<file path="config.mk">
export PLATFORM = ihp-sg13g2
export DESIGN_NAME = disp_scan
export DESIGN_NICKNAME = d
export VERILOG_FILES = /design/src/rtl/disp_pkg.sv /design/src/rtl/disp_tick.sv /design/src/rtl/disp_scan.sv
export SDC_FILE = /design/constraint.sdc
export NUM_CORES = 1
export LEC_CHECK = 0
export BUFFER_PORTS_ARGS = -buffer_cell sg13g2_buf_4
export CAP_MARGIN = 20
export CORE_ASPECT_RATIO = 0.7
export CORE_MARGIN = 20
export CORE_UTILIZATION = 50
export CTS_CLUSTER_DIAMETER = 40
export DETAILED_ROUTE_END_ITERATION = 7
export PLACE_DENSITY = 0.75
export SYNTH_ARGS = -nofsm -noshare
export SYNTH_HDL_FRONTEND = slang
export SYNTH_SLANG_ARGS = --single-unit
</file>
<file path="constraint.sdc">
create_clock -name clk -period 3.5 [get_ports clk]
set_clock_uncertainty 0.2 [all_clocks]
set_input_delay 0.7 -clock clk [delete_from_list [all_inputs] [get_ports clk]]
set_output_delay 0.7 -clock clk [all_outputs]
set_load 0.02 [all_outputs]
</file>
<file path="src/rtl/disp_pkg.sv">
// Shared constants and FSM state type for the multiplexed 4-digit display scanner.
package disp_pkg;
  localparam int NDIG = 4;
  localparam int NIB_W = 4;
  localparam logic [NDIG-1:0] AN_OFF = 4'b1111;

  typedef enum logic {BLANK, DRIVE} st_t;
endpackage

</file>
<file path="src/rtl/disp_tick.sv">
// Slot prescaler and digit index; flags the last cycle of each slot and of each frame.
module disp_tick
  import disp_pkg::*;
#(
  parameter int SCAN_DIV = 100000,
  localparam int CW = (SCAN_DIV > 1) ? $clog2(SCAN_DIV) : 1
) (
  input  logic          clk,
  input  logic          rst_n,
  output logic [CW-1:0] cnt,
  output logic [1:0]    idx,
  output logic          wrap,
  output logic          bnd
);
  assign wrap = (cnt == CW'(SCAN_DIV - 1));
  assign bnd  = wrap && (idx == 2'(NDIG - 1));

  always_ff @(posedge clk or negedge rst_n) begin
    if (!rst_n) begin
      cnt <= '0;
      idx <= '0;
    end else if (wrap) begin
      cnt <= '0;
      idx <= idx + 2'd1;
    end else begin
      cnt <= cnt + 1'b1;
    end
  end
endmodule

</file>
<file path="src/rtl/disp_scan.sv">
// Tear-free multiplexed hex display scanner with anti-ghost blanking per slot.
// Optional leading-zero blanking is enabled by defining DISP_SCAN_LZB_EN.
module disp_scan
  import disp_pkg::*;
#(
  parameter int SCAN_DIV  = 100000,
  parameter int BLANK_CYC = 2000
) (
  input  logic        clk,
  input  logic        rst_n,
  input  logic        load,
  input  logic [15:0] value,
  input  logic [3:0]  dp,
  output logic [3:0]  dis,
  output logic [3:0]  an,
  output logic        dp_n,
  output logic        ack,
  output logic        frame
);
  localparam int CW = (SCAN_DIV > 1) ? $clog2(SCAN_DIV) : 1;

  logic [CW-1:0] cnt;
  logic [1:0]    idx;
  logic          wrap, bnd;

  disp_tick #(.SCAN_DIV(SCAN_DIV)) u_tick (
    .clk  (clk),
    .rst_n(rst_n),
    .cnt  (cnt),
    .idx  (idx),
    .wrap (wrap),
    .bnd  (bnd)
  );

  st_t                    st;
  logic                   pend;
  logic [NDIG*NIB_W-1:0]  pending, disp_reg;
  logic [NDIG-1:0]        pend_dp, disp_dp;
  logic [NDIG-1:0]        lz;

`ifdef DISP_SCAN_LZB_EN
  // Digit k is suppressed when it and every more-significant nibble are zero.
  assign lz[0] = 1'b0;
  for (genvar k = 1; k < NDIG; k++) begin : g_lz
    assign lz[k] = ~|disp_reg[NDIG*NIB_W-1:NIB_W*k];
  end
`else
  assign lz = '0;
`endif

  always_ff @(posedge clk or negedge rst_n) begin
    if (!rst_n) begin
      st       <= BLANK;
      pend     <= 1'b0;
      pending  <= '0;
      pend_dp  <= '0;
      disp_reg <= '0;
      disp_dp  <= '0;
      an       <= AN_OFF;
      dis      <= '0;
      dp_n     <= 1'b1;
      ack      <= 1'b0;
      frame    <= 1'b0;
    end else begin
      if (wrap)                                st <= BLANK;
      else if (cnt == CW'(BLANK_CYC - 1))      st <= DRIVE;

      // Outputs are computed from this cycle's slot position and the old frame's data.
      an    <= (st == DRIVE && !lz[idx]) ? ~(4'b0001 << idx) : AN_OFF;
      dis   <= disp_reg[{idx, 2'b00} +: NIB_W];
      dp_n  <= (st == DRIVE) ? ~disp_dp[idx] : 1'b1;
      ack   <= bnd && (load || pend);
      frame <= bnd;

      // Display contents only change at a frame boundary; a load landing there bypasses pending.
      if (bnd) begin
        pend <= 1'b0;
        if (load) begin
          disp_reg <= value;
          disp_dp  <= dp;
        end else if (pend) begin
          disp_reg <= pending;
          disp_dp  <= pend_dp;
        end
      end else if (load) begin
        pend    <= 1'b1;
        pending <= value;
        pend_dp <= dp;
      end
    end
  end
endmodule

</file>
==> reports/metrics.csv, run 1 <==
metric;value;unit
Metal3 wire len;4760;um
Crit path buffers/inverters;1;
hpwl dp;7210;um
initial core utilization;52.9;%
worst-path cell chain;and4_1 > nand4_1 > or3_1 > nand2_2 > buf_1 > mux2_1;
actual slew at the worst max-slew pin;277;ps
Nets;383;
port buffer count;33;
Hold Vio Cnt, Final;0;
worst r2r src;u_tick.cnt[0]$_DFF_PN0_;
GR Overflow Total;0;
register area share after synthesis;58.7;%
tap cell count;0;
fillcell total;566;
max reg flops;17;
number of synthesis warnings;1;
Max Freq;545;MHz
post-CTS setup buffer count;0;
CP Launch Point;u_tick.cnt[0]$_DFF_PN0_;
critical path peak fanout;8;
Mapped Area;6010;um^2
worst min path class;flip-flop to flip-flop;
Final Max Tran Viols;0;
crit path kind;flip-flop to flip-flop;
Synth Register Bits;72;
Worst Setup End Kind;flip-flop;
die width;171;um
fin crit share;52.5;%
Hold Startpoint;st$_DFFE_PN0P_;
outcome;complete, but fails checks;
Crit path max-delay family;simple AND/OR/NAND/NOR gates;
CP max stage cell;or3_1;
RSZ-0062 raised after global routing;no;
wire length on Metal2;4650;um
worst-skew pair later-pin latency;330;ps
Cell Rows;23;
htree depth;4;
core area;11400;um^2
min Tclk post-route;1840;ps
area delta synth->final;15.4;%
CTS root buffer;buf_4;
vias in the first global route;2526;
Initial DRC Count;66;
Clock Path Buffers;2;
Worst path max stage delay;290;ps
Final setup viols;0;
synth unique cells;26;
max-fanout violation count;1;
largest net degree at the start of global routing;17;
Placer Congestion;0.498;
n_diodes;0;
syn nets;316;
failing checks;max-fanout violations;
initial antenna violation count;0;
VDD IR max;1.99;mV
first-pass GRT wire length;15500;um
die area;22500;um^2
CTS buffer count;17;
hold_buf cts;0;
global router's overall resource usage;6.04;%
WL Metal4;166;um
Worst Path Arrival;1850;ps
CP Launch Type;flip-flop;
Antenna Nets Post-Route;0;
wire length per cell;26.2;um
Final Util;61.1;%
vias per inst;6.34;
Pwr Density;249;nW/um^2
post-cts sizing count;0;
Post-Route WL;9570;um
Die H;132;um
TNS Setup;0;ps
fraction of layout cells with a size suffix above 1;14.8;%
drt first pass iters;4;
IO Count;34;
Reg clk slew, reported paths;30;ps
CTS tree;built;
DRC Markers;0;
number of cells produced by synthesis;293;
total number of vias;2321;
number of clock sinks;72;
critical path required time;3510;ps
Mapped Avg Cell Area;20.5;um^2
Lkg Pwr;321;nW
Max-Cap Viols;0;
Slew headroom;88.9;%
-- layer usage --
metal   part of all wire, %  vias up  GRT usage (%)
Metal3                   50       35           11.0
Metal5                    0        -              0
Metal2                   49     1053           13.4
Metal1                    -     1233              -
Metal4                  1.7        0              0
-- synthesized netlist by cell type --
master    count  area (um^2)
nand3_1      44          399
dfrbpq_1     72         3530
or3_1         1         12.7
xnor2_1      10          145
nand4_1       6         65.3
buf_2         2         18.1
inv_1         8         43.5
inv_4         1         10.9
buf_4         2         29.0
and3_1        2         25.4
nor4_2        1         21.8
nor2_2        1         10.9
nor2b_1       4         36.3
nor3_1        5         45.4
a21oi_1       1         9.07
a22oi_1      20          217
mux2_1       20          363
mux4_1        5          191
xor2_1        8          116
nand2_2       1         10.9
and2_1       22          200
buf_8         5          118
and4_1        2         29.0
nand2_1      28          203
nor2_1       13         94.3
buf_1         9         65.3
-- report_power, final --
part / internal (W) / switching, W / total [W]
Clock: 0.000351 / 0.000220 / 0.000571
Combinational: 0.0000334 / 0.0000281 / 0.0000615
Sequential: 0.00109 / 0.00000641 / 0.00109
Total: 0.00147 / 0.000255 / 0.00173
-- kinds of logic after synthesis --
| group | synth area share, % |
|---|---|
| and+or+nand+nor | 19.2 |
| AOI/OAI and AO/OA | 3.76 |
| xor gates and xnor gates | 4.35 |
| DFF | 58.7 |
| muxes | 9.21 |
| buffers and inverters | 4.74 |
-- cells in the final DEF, fill, tap and decap left out, types with 10 or more instances in the layout --
master    synthesis  final
dfrbpq_1         72     72
buf_4             2     34
nand3_1          44     44
mux2_1           20     20
nand2_1          28     28
buf_8             5     16
inv_1             8     16
xnor2_1          10     10
nor2_1           13     13
a22oi_1          20     20
and2_1           22     22
buf_1             9     33
-- path summary, 6_finish.rpt --
path | endpoint | cells after the start | slack, ps
max | pending[3]$_DFFE_PN0P_ | 6 | 1660
min | dp_n$_DFF_PN1_ | 1 | 80
max reg2reg | pending[3]$_DFFE_PN0P_ | 6 | 1660
min reg2reg | dp_n$_DFF_PN1_ | 1 | 80
max in group asynchronous | u_tick.cnt[5]$_DFF_PN0_ | 4 | 2000
min in group asynchronous | pending[0]$_DFFE_PN0P_ | 1 | 350
-- per-stage QoR --
stage / instances / hold WS [ps] / power [W] / cell area [um^2] / setup WS [ps]
2_1_floorplan: 293 / 63.3 / 0.00113 / 6010 / 1960
3_3_place_gp: 341 / 72.5 / 0.00116 / 6500 / 1610
3_5_place_dp: 341 / 76.3 / 0.00116 / 6500 / 1570
4_1_cts: 366 / 85.4 / 0.00173 / 6930 / 1650
5_1_grt: 366 / 89.8 / 0.00177 / 6930 / 1540
6_report: 366 / 83.3 / 0.00173 / 6930 / 1660
-- final cells by class --
type                    instances  area (um^2)  area share, %
flip-flops and latches         72         3530           50.9
multi-input cells             194         2200           31.7
repair buffers                 66          719           10.4
clock buffers                  17          392           5.65
inverters                       9         54.4          0.785
clock inverters                 8         43.5          0.628
(Power assumes the default switching activity.)
==> inputs of run 2 (changes only) <==
--- a/config.mk
+++ b/config.mk
@@ -5,6 +5,7 @@
 export SDC_FILE = /design/constraint.sdc
 export NUM_CORES = 1
 export LEC_CHECK = 0
+export ABC_AREA = 1
 export BUFFER_PORTS_ARGS = -buffer_cell sg13g2_buf_4
 export CAP_MARGIN = 20
 export CORE_ASPECT_RATIO = 0.7
@@ -12,7 +13,7 @@
 export CORE_UTILIZATION = 50
 export CTS_CLUSTER_DIAMETER = 40
 export DETAILED_ROUTE_END_ITERATION = 7
-export PLACE_DENSITY = 0.75
+export PLACE_DENSITY = 0.78
 export SYNTH_ARGS = -nofsm -noshare
 export SYNTH_HDL_FRONTEND = slang
 export SYNTH_SLANG_ARGS = --single-unit
==> constraint.sdc (replaced) <==
create_clock -name clk -period 1.5 [get_ports clk]
set_clock_uncertainty 0.2 [all_clocks]
set_input_delay 0.3 -clock clk [delete_from_list [all_inputs] [get_ports clk]]
set_output_delay 0.3 -clock clk [all_outputs]
set_load 0.02 [all_outputs]
==> run 2 against run 1 <==
  * Critical endpoint unchanged
  * Combinational power grew to 3.5 times the previous value
  * Design area grew 9.0%
  * Hold slack lost 11 ps
  * The flow finishes with violations (max-fanout violations, negative setup slack)
  * Die area shrank 3.4%
  * Power grew 140%
  * Count of clock-buffer cells in the layout is the same
  * Largest cell class unchanged
  * Global-route usage grew 0.24 points
  * Cell count grew 18%
  * Sequential cell count is the same
==> reports/metrics.csv, run 2 <==
metric;value;unit;change
die area;21800;um^2;was 22,500 um^2
Die H;130;um;was 132 um
Initial DRC Count;172;;was 66
die width;168;um;was 171 um
area delta synth->final;31.8;%;was 15.4%
drt first pass iters;4;;unchanged
fraction of layout cells with a size suffix above 1;21.0;%;was 14.8%
ys flop type;dfrbpq_1;;unchanged
Worst Path Arrival;1540;ps;was 1850 ps
Mapped Area;5730;um^2;was 6010 um^2
vias per inst;5.60;;was 6.34
Reg clk slew, reported paths;30;ps;about the same
placed cell area;6510;um^2;was 6500 um^2
worst min path class;flip-flop to flip-flop;;unchanged
number of synthesis warnings;1;;unchanged
Hold Vio Cnt, Final;0;;unchanged
number of clock sinks;72;;unchanged
fin crit share;102;%;was 52.5%
hpwl dp;7120;um;was 7210 um
global router's overall resource usage;6.28;%;was 6.04%
n_diodes;0;;unchanged
worst-path cell chain;nor2_2 > nand4_1 > inv_1 > nand4_1 > o21ai_1 > buf_2 > buf_8 > buf_1 > mux2_1;;was and4_1 > nand4_1 > or3_1 > nand2_2 > buf_1 > mux2_1
fillcell total;445;;was 566
worst-skew pair later-pin latency;330;ps;about the same
Lkg Pwr;257;nW;was 321 nW
crit path kind;flip-flop to flip-flop;;unchanged
Clock Path Buffers;2;;unchanged
RSZ-0062 raised after global routing;yes;;was no
most frequent cell after synthesis;dfrbpq_1;;unchanged
max-fanout violation count;1;;unchanged
commonest non-fill, non-tap cell in the layout;dfrbpq_1;;unchanged
actual slew at the worst max-slew pin;277;ps;about the same
total number of vias;2424;;was 2,321
Final Util;71.1;%;was 61.1%
number of cells produced by synthesis;302;;was 293
Final setup viols;23;;was 0
vias in the first global route;2605;;was 2,526
initial core utilization;53.9;%;was 52.9%
Crit path buffers/inverters;4;;was 1
largest net degree at the start of global routing;17;;unchanged
Post-Route WL;9700;um;was 9570 um
Worst path max stage delay;190;ps;was 290 ps
Pwr Density;554;nW/um^2;was 249 nW/um^2
Mapped Avg Cell Area;19.0;um^2;was 20.5 um^2
share of the synthesized area in the top cell type;61.6;%;was 58.7%
Commonest cells post-synth;72 x dfrbpq_1, 39 x nand2_1, 26 x inv_1;;was 72 x dfrbpq_1, 44 x nand3_1, 28 x nand2_1
wire length on Metal2;5140;um;was 4650 um
Setup WS post-layout;-27.3;ps;was 1660 ps
outcome;complete, but fails checks;;unchanged
Placer Congestion;0.495;;was 0.498
VDD IR max;4.62;mV;was 1.99 mV
tap cell count;0;;unchanged
core area;10600;um^2;was 11,400 um^2
TNS Setup;-354;ps;was 0 ps
CP Launch Type;flip-flop;;unchanged
largest cells by area after synthesis;dfrbpq_1 62%, mux2_1 6.3%, nand2_1 4.9%;;was dfrbpq_1 59%, nand3_1 6.6%, mux2_1 6.0%
CP max stage cell;dfrbpq_2;;was or3_1
Worst Setup End Kind;flip-flop;;unchanged
Metal3 wire len;4420;um;was 4760 um
IO Count;34;;unchanged
Max-Cap Viols;0;;unchanged
first-pass GRT wire length;15300;um;was 15,500 um
Final Total Pwr;0.00418;W;was 0.00173 W
Antenna Nets Post-Route;0;;unchanged
max reg flops;17;;unchanged
WL Metal4;130;um;was 166 um
htree depth;4;;unchanged
DRC Markers;0;;unchanged
final hold slack;72.1;ps;was 83.3 ps
CTS tree;built;;unchanged
wire length per cell;22.4;um;was 26.2 um
port buffer count;33;;unchanged
syn nets;325;;was 316
Cell Rows;22;;was 23
critical path peak fanout;7;;was 8
Max Freq;655;MHz;was 545 MHz
Slew headroom;89.0;%;was 88.9%
failing checks;max-fanout violations, negative setup slack;;was max-fanout violations
most frequent cells in the layout;65 x dfrbpq_1, 45 x buf_1, 37 x nand2_1, 36 x buf_4, 32 x inv_1;;was 72 x dfrbpq_1, 44 x nand3_1, 34 x buf_4, 33 x buf_1, 28 x nand2_1
initial antenna violation count;0;;unchanged
Crit path max-delay family;buffers and inverters;;was simple AND/OR/NAND/NOR gates
GR Overflow Total;0;;unchanged
Synth area leader;dfrbpq_1;;unchanged
register area share after synthesis;61.6;%;was 58.7%
CTS buffer count;17;;unchanged
critical path required time;1510;ps;was 3510 ps
min Tclk post-route;1530;ps;was 1840 ps
Synth Register Bits;72;;unchanged
Final Max Tran Viols;0;;unchanged
CTS root buffer;buf_4;;unchanged
synth unique cells;24;;was 26
crit-path most repeated cell;nand4_1;;
final instance area;7550;um^2;was 6930 um^2
Nets;450;;was 383
## run 2: changes by cell type in the layout (fill, tap and decap cells not counted), moves of 18 or more
cell,before,now
nand3_1,44,7
nor2b_1,4,22
o21ai_1,0,23
dlygate4sd3_1,0,20
and2_1,22,1
a21oi_1,1,23
## run 2: metrics by stage
stage	worst slack, ps	instances
final	-27.3	433
after global routing	-121	433
after CTS	-26.8	420
after detailed placement	-51.1	373
after global placement	-17.8	373
after floorplan	11.1	302
## run 2: repair_timing
action,in CTS,in global routing
endpoints found under the hold margin,33,0
setup endpoints to repair,28,47
gates cloned,0,0
resized for setup,2,31
setup buffers,2,13
pin swaps,2,23
hold buffers,20,0
## run 2: final timing paths
kind | from | to | cells after the start | slack, ps
hold reg to reg | u_tick.cnt[0]$_DFF_PN0_ | u_tick.cnt[0]$_DFF_PN0_ | 1 | 70
min in group asynchronous | rst_n | u_tick.cnt[8]$_DFF_PN0_ | 2 | 120
hold / removal | u_tick.cnt[0]$_DFF_PN0_ | u_tick.cnt[0]$_DFF_PN0_ | 1 | 70
setup reg to reg | u_tick.cnt[13]$_DFF_PN0_ | pending[3]$_DFFE_PN0P_ | 9 | -30
setup / recovery | u_tick.cnt[13]$_DFF_PN0_ | pending[3]$_DFFE_PN0P_ | 9 | -30
max in group asynchronous | rst_n | u_tick.cnt[14]$_DFF_PN0_ | 3 | 760
## run 2: worst register-to-register path, stage by stage, from the launching register on
cell	delay, ps
dfrbpq_2	190
nor2_2	70
nand4_1	120
inv_1	70
nand4_1	170
o21ai_1	130
buf_2	130
buf_8	100
buf_1	80
mux2_1	160
## run 2: cells by family after synthesis
family,synth area share [%]
mux,6.34
buf+inv,4.81
simple gates,15.9
compound gates,8.86
xor+xnor,2.53
flops,61.6
## run 2: area by class of cell
| cell class | instances | area, um^2 | share of cell area [%] |
|---|---|---|---|
| inverter | 28 | 160 | 2.11 |
| sequential | 72 | 3540 | 46.9 |
| timing repair buffer | 118 | 1460 | 19.4 |
| clock inverter | 8 | 43.5 | 0.577 |
| clock buffer | 17 | 392 | 5.19 |
| multi-input combinational | 190 | 1950 | 25.9 |
## run 2: power breakdown
group	switching, W	internal [W]
Combinational	0.0000829	0.000135
Sequential	0.0000153	0.00263
Clock	0.000501	0.000818
Total	0.000599	0.00358
## run 2: metal layers
| layer | GRT usage (%) | vias to the layer above | share of wire (%) |
|---|---|---|---|
| Metal3 | 10.4 | 27 | 46 |
| Metal5 | 0 | - | 0 |
| Metal2 | 15.4 | 1067 | 53 |
| Metal4 | 0 | 0 | 1.3 |
| Metal1 | - | 1330 | - |
==> inputs of run 3 (changes only) <==
--- a/config.mk
+++ b/config.mk
@@ -14,6 +14,7 @@
 export CTS_CLUSTER_DIAMETER = 40
 export DETAILED_ROUTE_END_ITERATION = 7
 export PLACE_DENSITY = 0.78
+export REMOVE_ABC_BUFFERS = 1
 export SYNTH_ARGS = -nofsm -noshare
 export SYNTH_HDL_FRONTEND = slang
 export SYNTH_SLANG_ARGS = --single-unit
==> run 3 against run 2 <==
  * The run still ends with max-fanout violations, negative setup slack unresolved
  * Largest power group unchanged
  * Highest routed layer is now Metal5
  * Setup slack lost 49 ps
  * Combinational power grew 7%
  * Count of clock-buffer cells in the layout is the same
  * Maximum frequency shrank 3.1%
  * Critical endpoint is now pend_dp[1]$_DFFE_PN0P_
  * Sequential power is essentially flat
  * Sequential share of layout area shrank 1.9 points
  * Routed wire length grew 22%
==> reports/metrics.csv, run 3 (synthesized netlist as in run 2, its figures left out) <==
metric;value;unit;change
largest net degree at the start of global routing;17;;unchanged
min Tclk post-route;1580;ps;was 1530 ps
Worst Setup End Kind;flip-flop;;unchanged
Slew headroom;90.5;%;was 89.0%
vias per inst;5.98;;was 5.60
Metal3 wire len;5240;um;was 4420 um
die area;21800;um^2;unchanged
Post-Route WL;11800;um;was 9700 um
Reg clk slew, reported paths;40;ps;was 30 ps
Nets;483;;was 450
worst-skew pair later-pin latency;340;ps;was 330 ps
fraction of layout cells with a size suffix above 1;22.3;%;was 21.0%
fin crit share;105;%;was 102%
Pwr Density;537;nW/um^2;was 554 nW/um^2
Final setup viols;20;;was 23
placed cell area;6560;um^2;was 6510 um^2
die width;168;um;unchanged
port buffer count;33;;unchanged
initial antenna violation count;0;;unchanged
critical path peak fanout;3;;was 7
VDD IR max;8.08;mV;was 4.62 mV
Cell Rows;22;;unchanged
CP max stage cell;dfrbpq_1;;was dfrbpq_2
max-fanout violation count;1;;unchanged
Seq pwr share;62.6;%;was 63.2%
sw power;0.000634;W;was 0.000599 W
Setup WS post-layout;-76.4;ps;was -27.3 ps
core area;10600;um^2;unchanged
Worst path max stage delay;210;ps;was 190 ps
htree depth;4;;unchanged
switching portion of total power;15.0;%;was 14.3%
wire length on Metal2;6000;um;was 5140 um
Max-Cap Viols;0;;unchanged
Final Max Tran Viols;0;;unchanged
fillcell total;398;;was 445
CTS root buffer;buf_4;;unchanged
total number of vias;2786;;was 2,424
Initial DRC Count;119;;was 172
hpwl dp;7370;um;was 7120 um
combinational power share;5.5;%;was 5.2%
Int Power;0.00359;W;was 0.00358 W
clock power share;31.9;%;was 31.5%
failing checks;max-fanout violations, negative setup slack;;unchanged
WL Metal4;523;um;was 130 um
worst-path cell chain;inv_1 > nor3_1 > nand4_1 > o21ai_1 > buf_2 > buf_1 > buf_8 > mux2_1;;was nor2_2 > nand4_1 > inv_1 > nand4_1 > o21ai_1 > buf_2 > buf_8 > buf_1 > mux2_1
Crit path buffers/inverters;4;;unchanged
global router's overall resource usage;6.94;%;was 6.28%
Final Total Pwr;0.00422;W;was 0.00418 W
initial core utilization;53.9;%;unchanged
final instance area;7870;um^2;was 7550 um^2
IO Count;34;;unchanged
RSZ-0062 raised after global routing;yes;;unchanged
critical path required time;1520;ps;was 1510 ps
number of clock sinks;72;;unchanged
CTS buffer count;17;;unchanged
wire length per cell;25.3;um;was 22.4 um
CP Launch Type;flip-flop;;unchanged
actual slew at the worst max-slew pin;239;ps;was 277 ps
DRC Markers;0;;unchanged
vias in the first global route;2670;;was 2,605
Worst Path Arrival;1600;ps;was 1540 ps
Clock Path Buffers;2;;unchanged
Die H;130;um;unchanged
area delta synth->final;37.4;%;was 31.8%
Placer Congestion;0.505;;was 0.495
Crit path max-delay family;buffers and inverters;;unchanged
first-pass GRT wire length;16700;um;was 15,300 um
worst min path class;flip-flop to flip-flop;;unchanged
Final Util;74.1;%;was 71.1%
crit path kind;flip-flop to flip-flop;;unchanged
n_diodes;0;;unchanged
drt first pass iters;4;;unchanged
Max Freq;634;MHz;was 655 MHz
tap cell count;0;;unchanged
outcome;complete, but fails checks;;unchanged
Antenna Nets Post-Route;0;;unchanged
Lkg Pwr;246;nW;was 257 nW
most frequent cells in the layout;67 x buf_1, 65 x dfrbpq_1, 38 x buf_4, 37 x nand2_1, 32 x inv_1;;was 65 x dfrbpq_1, 45 x buf_1, 37 x nand2_1, 36 x buf_4, 32 x inv_1
max reg flops;17;;unchanged
GR Overflow Total;0;;unchanged
CTS tree;built;;unchanged
Hold Vio Cnt, Final;0;;unchanged
commonest non-fill, non-tap cell in the layout;buf_1;;was dfrbpq_1
-- run 3: final cells by class --
class                      count  area, um^2  area share [%]
timing repair buffer         151        1750            22.3
clock inverter                 8        43.5           0.553
multi-input combinational    190        1980            25.2
inverter                      28         160            2.03
sequential                    72        3540            45.0
clock buffer                  17         392            4.98
-- run 3: tightest hold or removal path, stage by stage (launching register included) --
cell and delay (ps):
dfrbpq_1 180, nand2_1 40, o21ai_1 40
-- run 3: power by group through the flow --
stage,Clock (W),Sequential [W],Combinational [W]
after global routing,0.00143,0.00265,0.000247
final,0.00135,0.00264,0.000232
after floorplan,0,0.00266,0.0000801
after global placement,0,0.00267,0.000173
after CTS,0.00135,0.00264,0.000217
after detailed placement,0,0.00267,0.000177
-- run 3: layer usage --
metal / part of all wire (%) / global-route usage (%)
Metal3: 44 / 11.7
Metal4: 4.4 / 0
Metal5: 0.25 / 0
Metal2: 51 / 16.7
-- run 3: timing repair --
item / CTS / global route
setup buffers: 13 / 29
setup endpoints to repair: 42 / 53
hold endpoints to repair: 36 / 0
hold buffers: 21 / 0
pin swaps: 6 / 12
gates resized for setup: 7 / 35
-- run 3: through the flow --
| step | std cells | hold WS (ps) | worst slack, ps | setup TNS (ps) |
|---|---|---|---|---|
| after global placement | 379 | 76.6 | -19.4 | -19.4 |
| after floorplan | 290 | 60.5 | -647 | -25160 |
| after CTS | 438 | 89.6 | 2.00 | 0 |
| final | 466 | 90.1 | -76.4 | -1200 |
| after detailed placement | 379 | 81.6 | -86.8 | -1450 |
| after global routing | 466 | 91.4 | -174 | -5820 |
-- run 3: final timing paths --
path,depth (start not counted),from,endpoint,slack (ps)
setup / recovery,8,u_tick.cnt[9]$_DFF_PN0_,pend_dp[1]$_DFFE_PN0P_,-80
hold / removal,2,disp_reg[6]$_DFFE_PN0P_,disp_reg[6]$_DFFE_PN0P_,90
setup reg to reg,8,u_tick.cnt[9]$_DFF_PN0_,pend_dp[1]$_DFFE_PN0P_,-80
hold reg to reg,2,disp_reg[6]$_DFFE_PN0P_,disp_reg[6]$_DFFE_PN0P_,90
max in group asynchronous,4,rst_n,disp_reg[6]$_DFFE_PN0P_,340
min in group asynchronous,2,rst_n,dis[1]$_DFF_PN0_,350
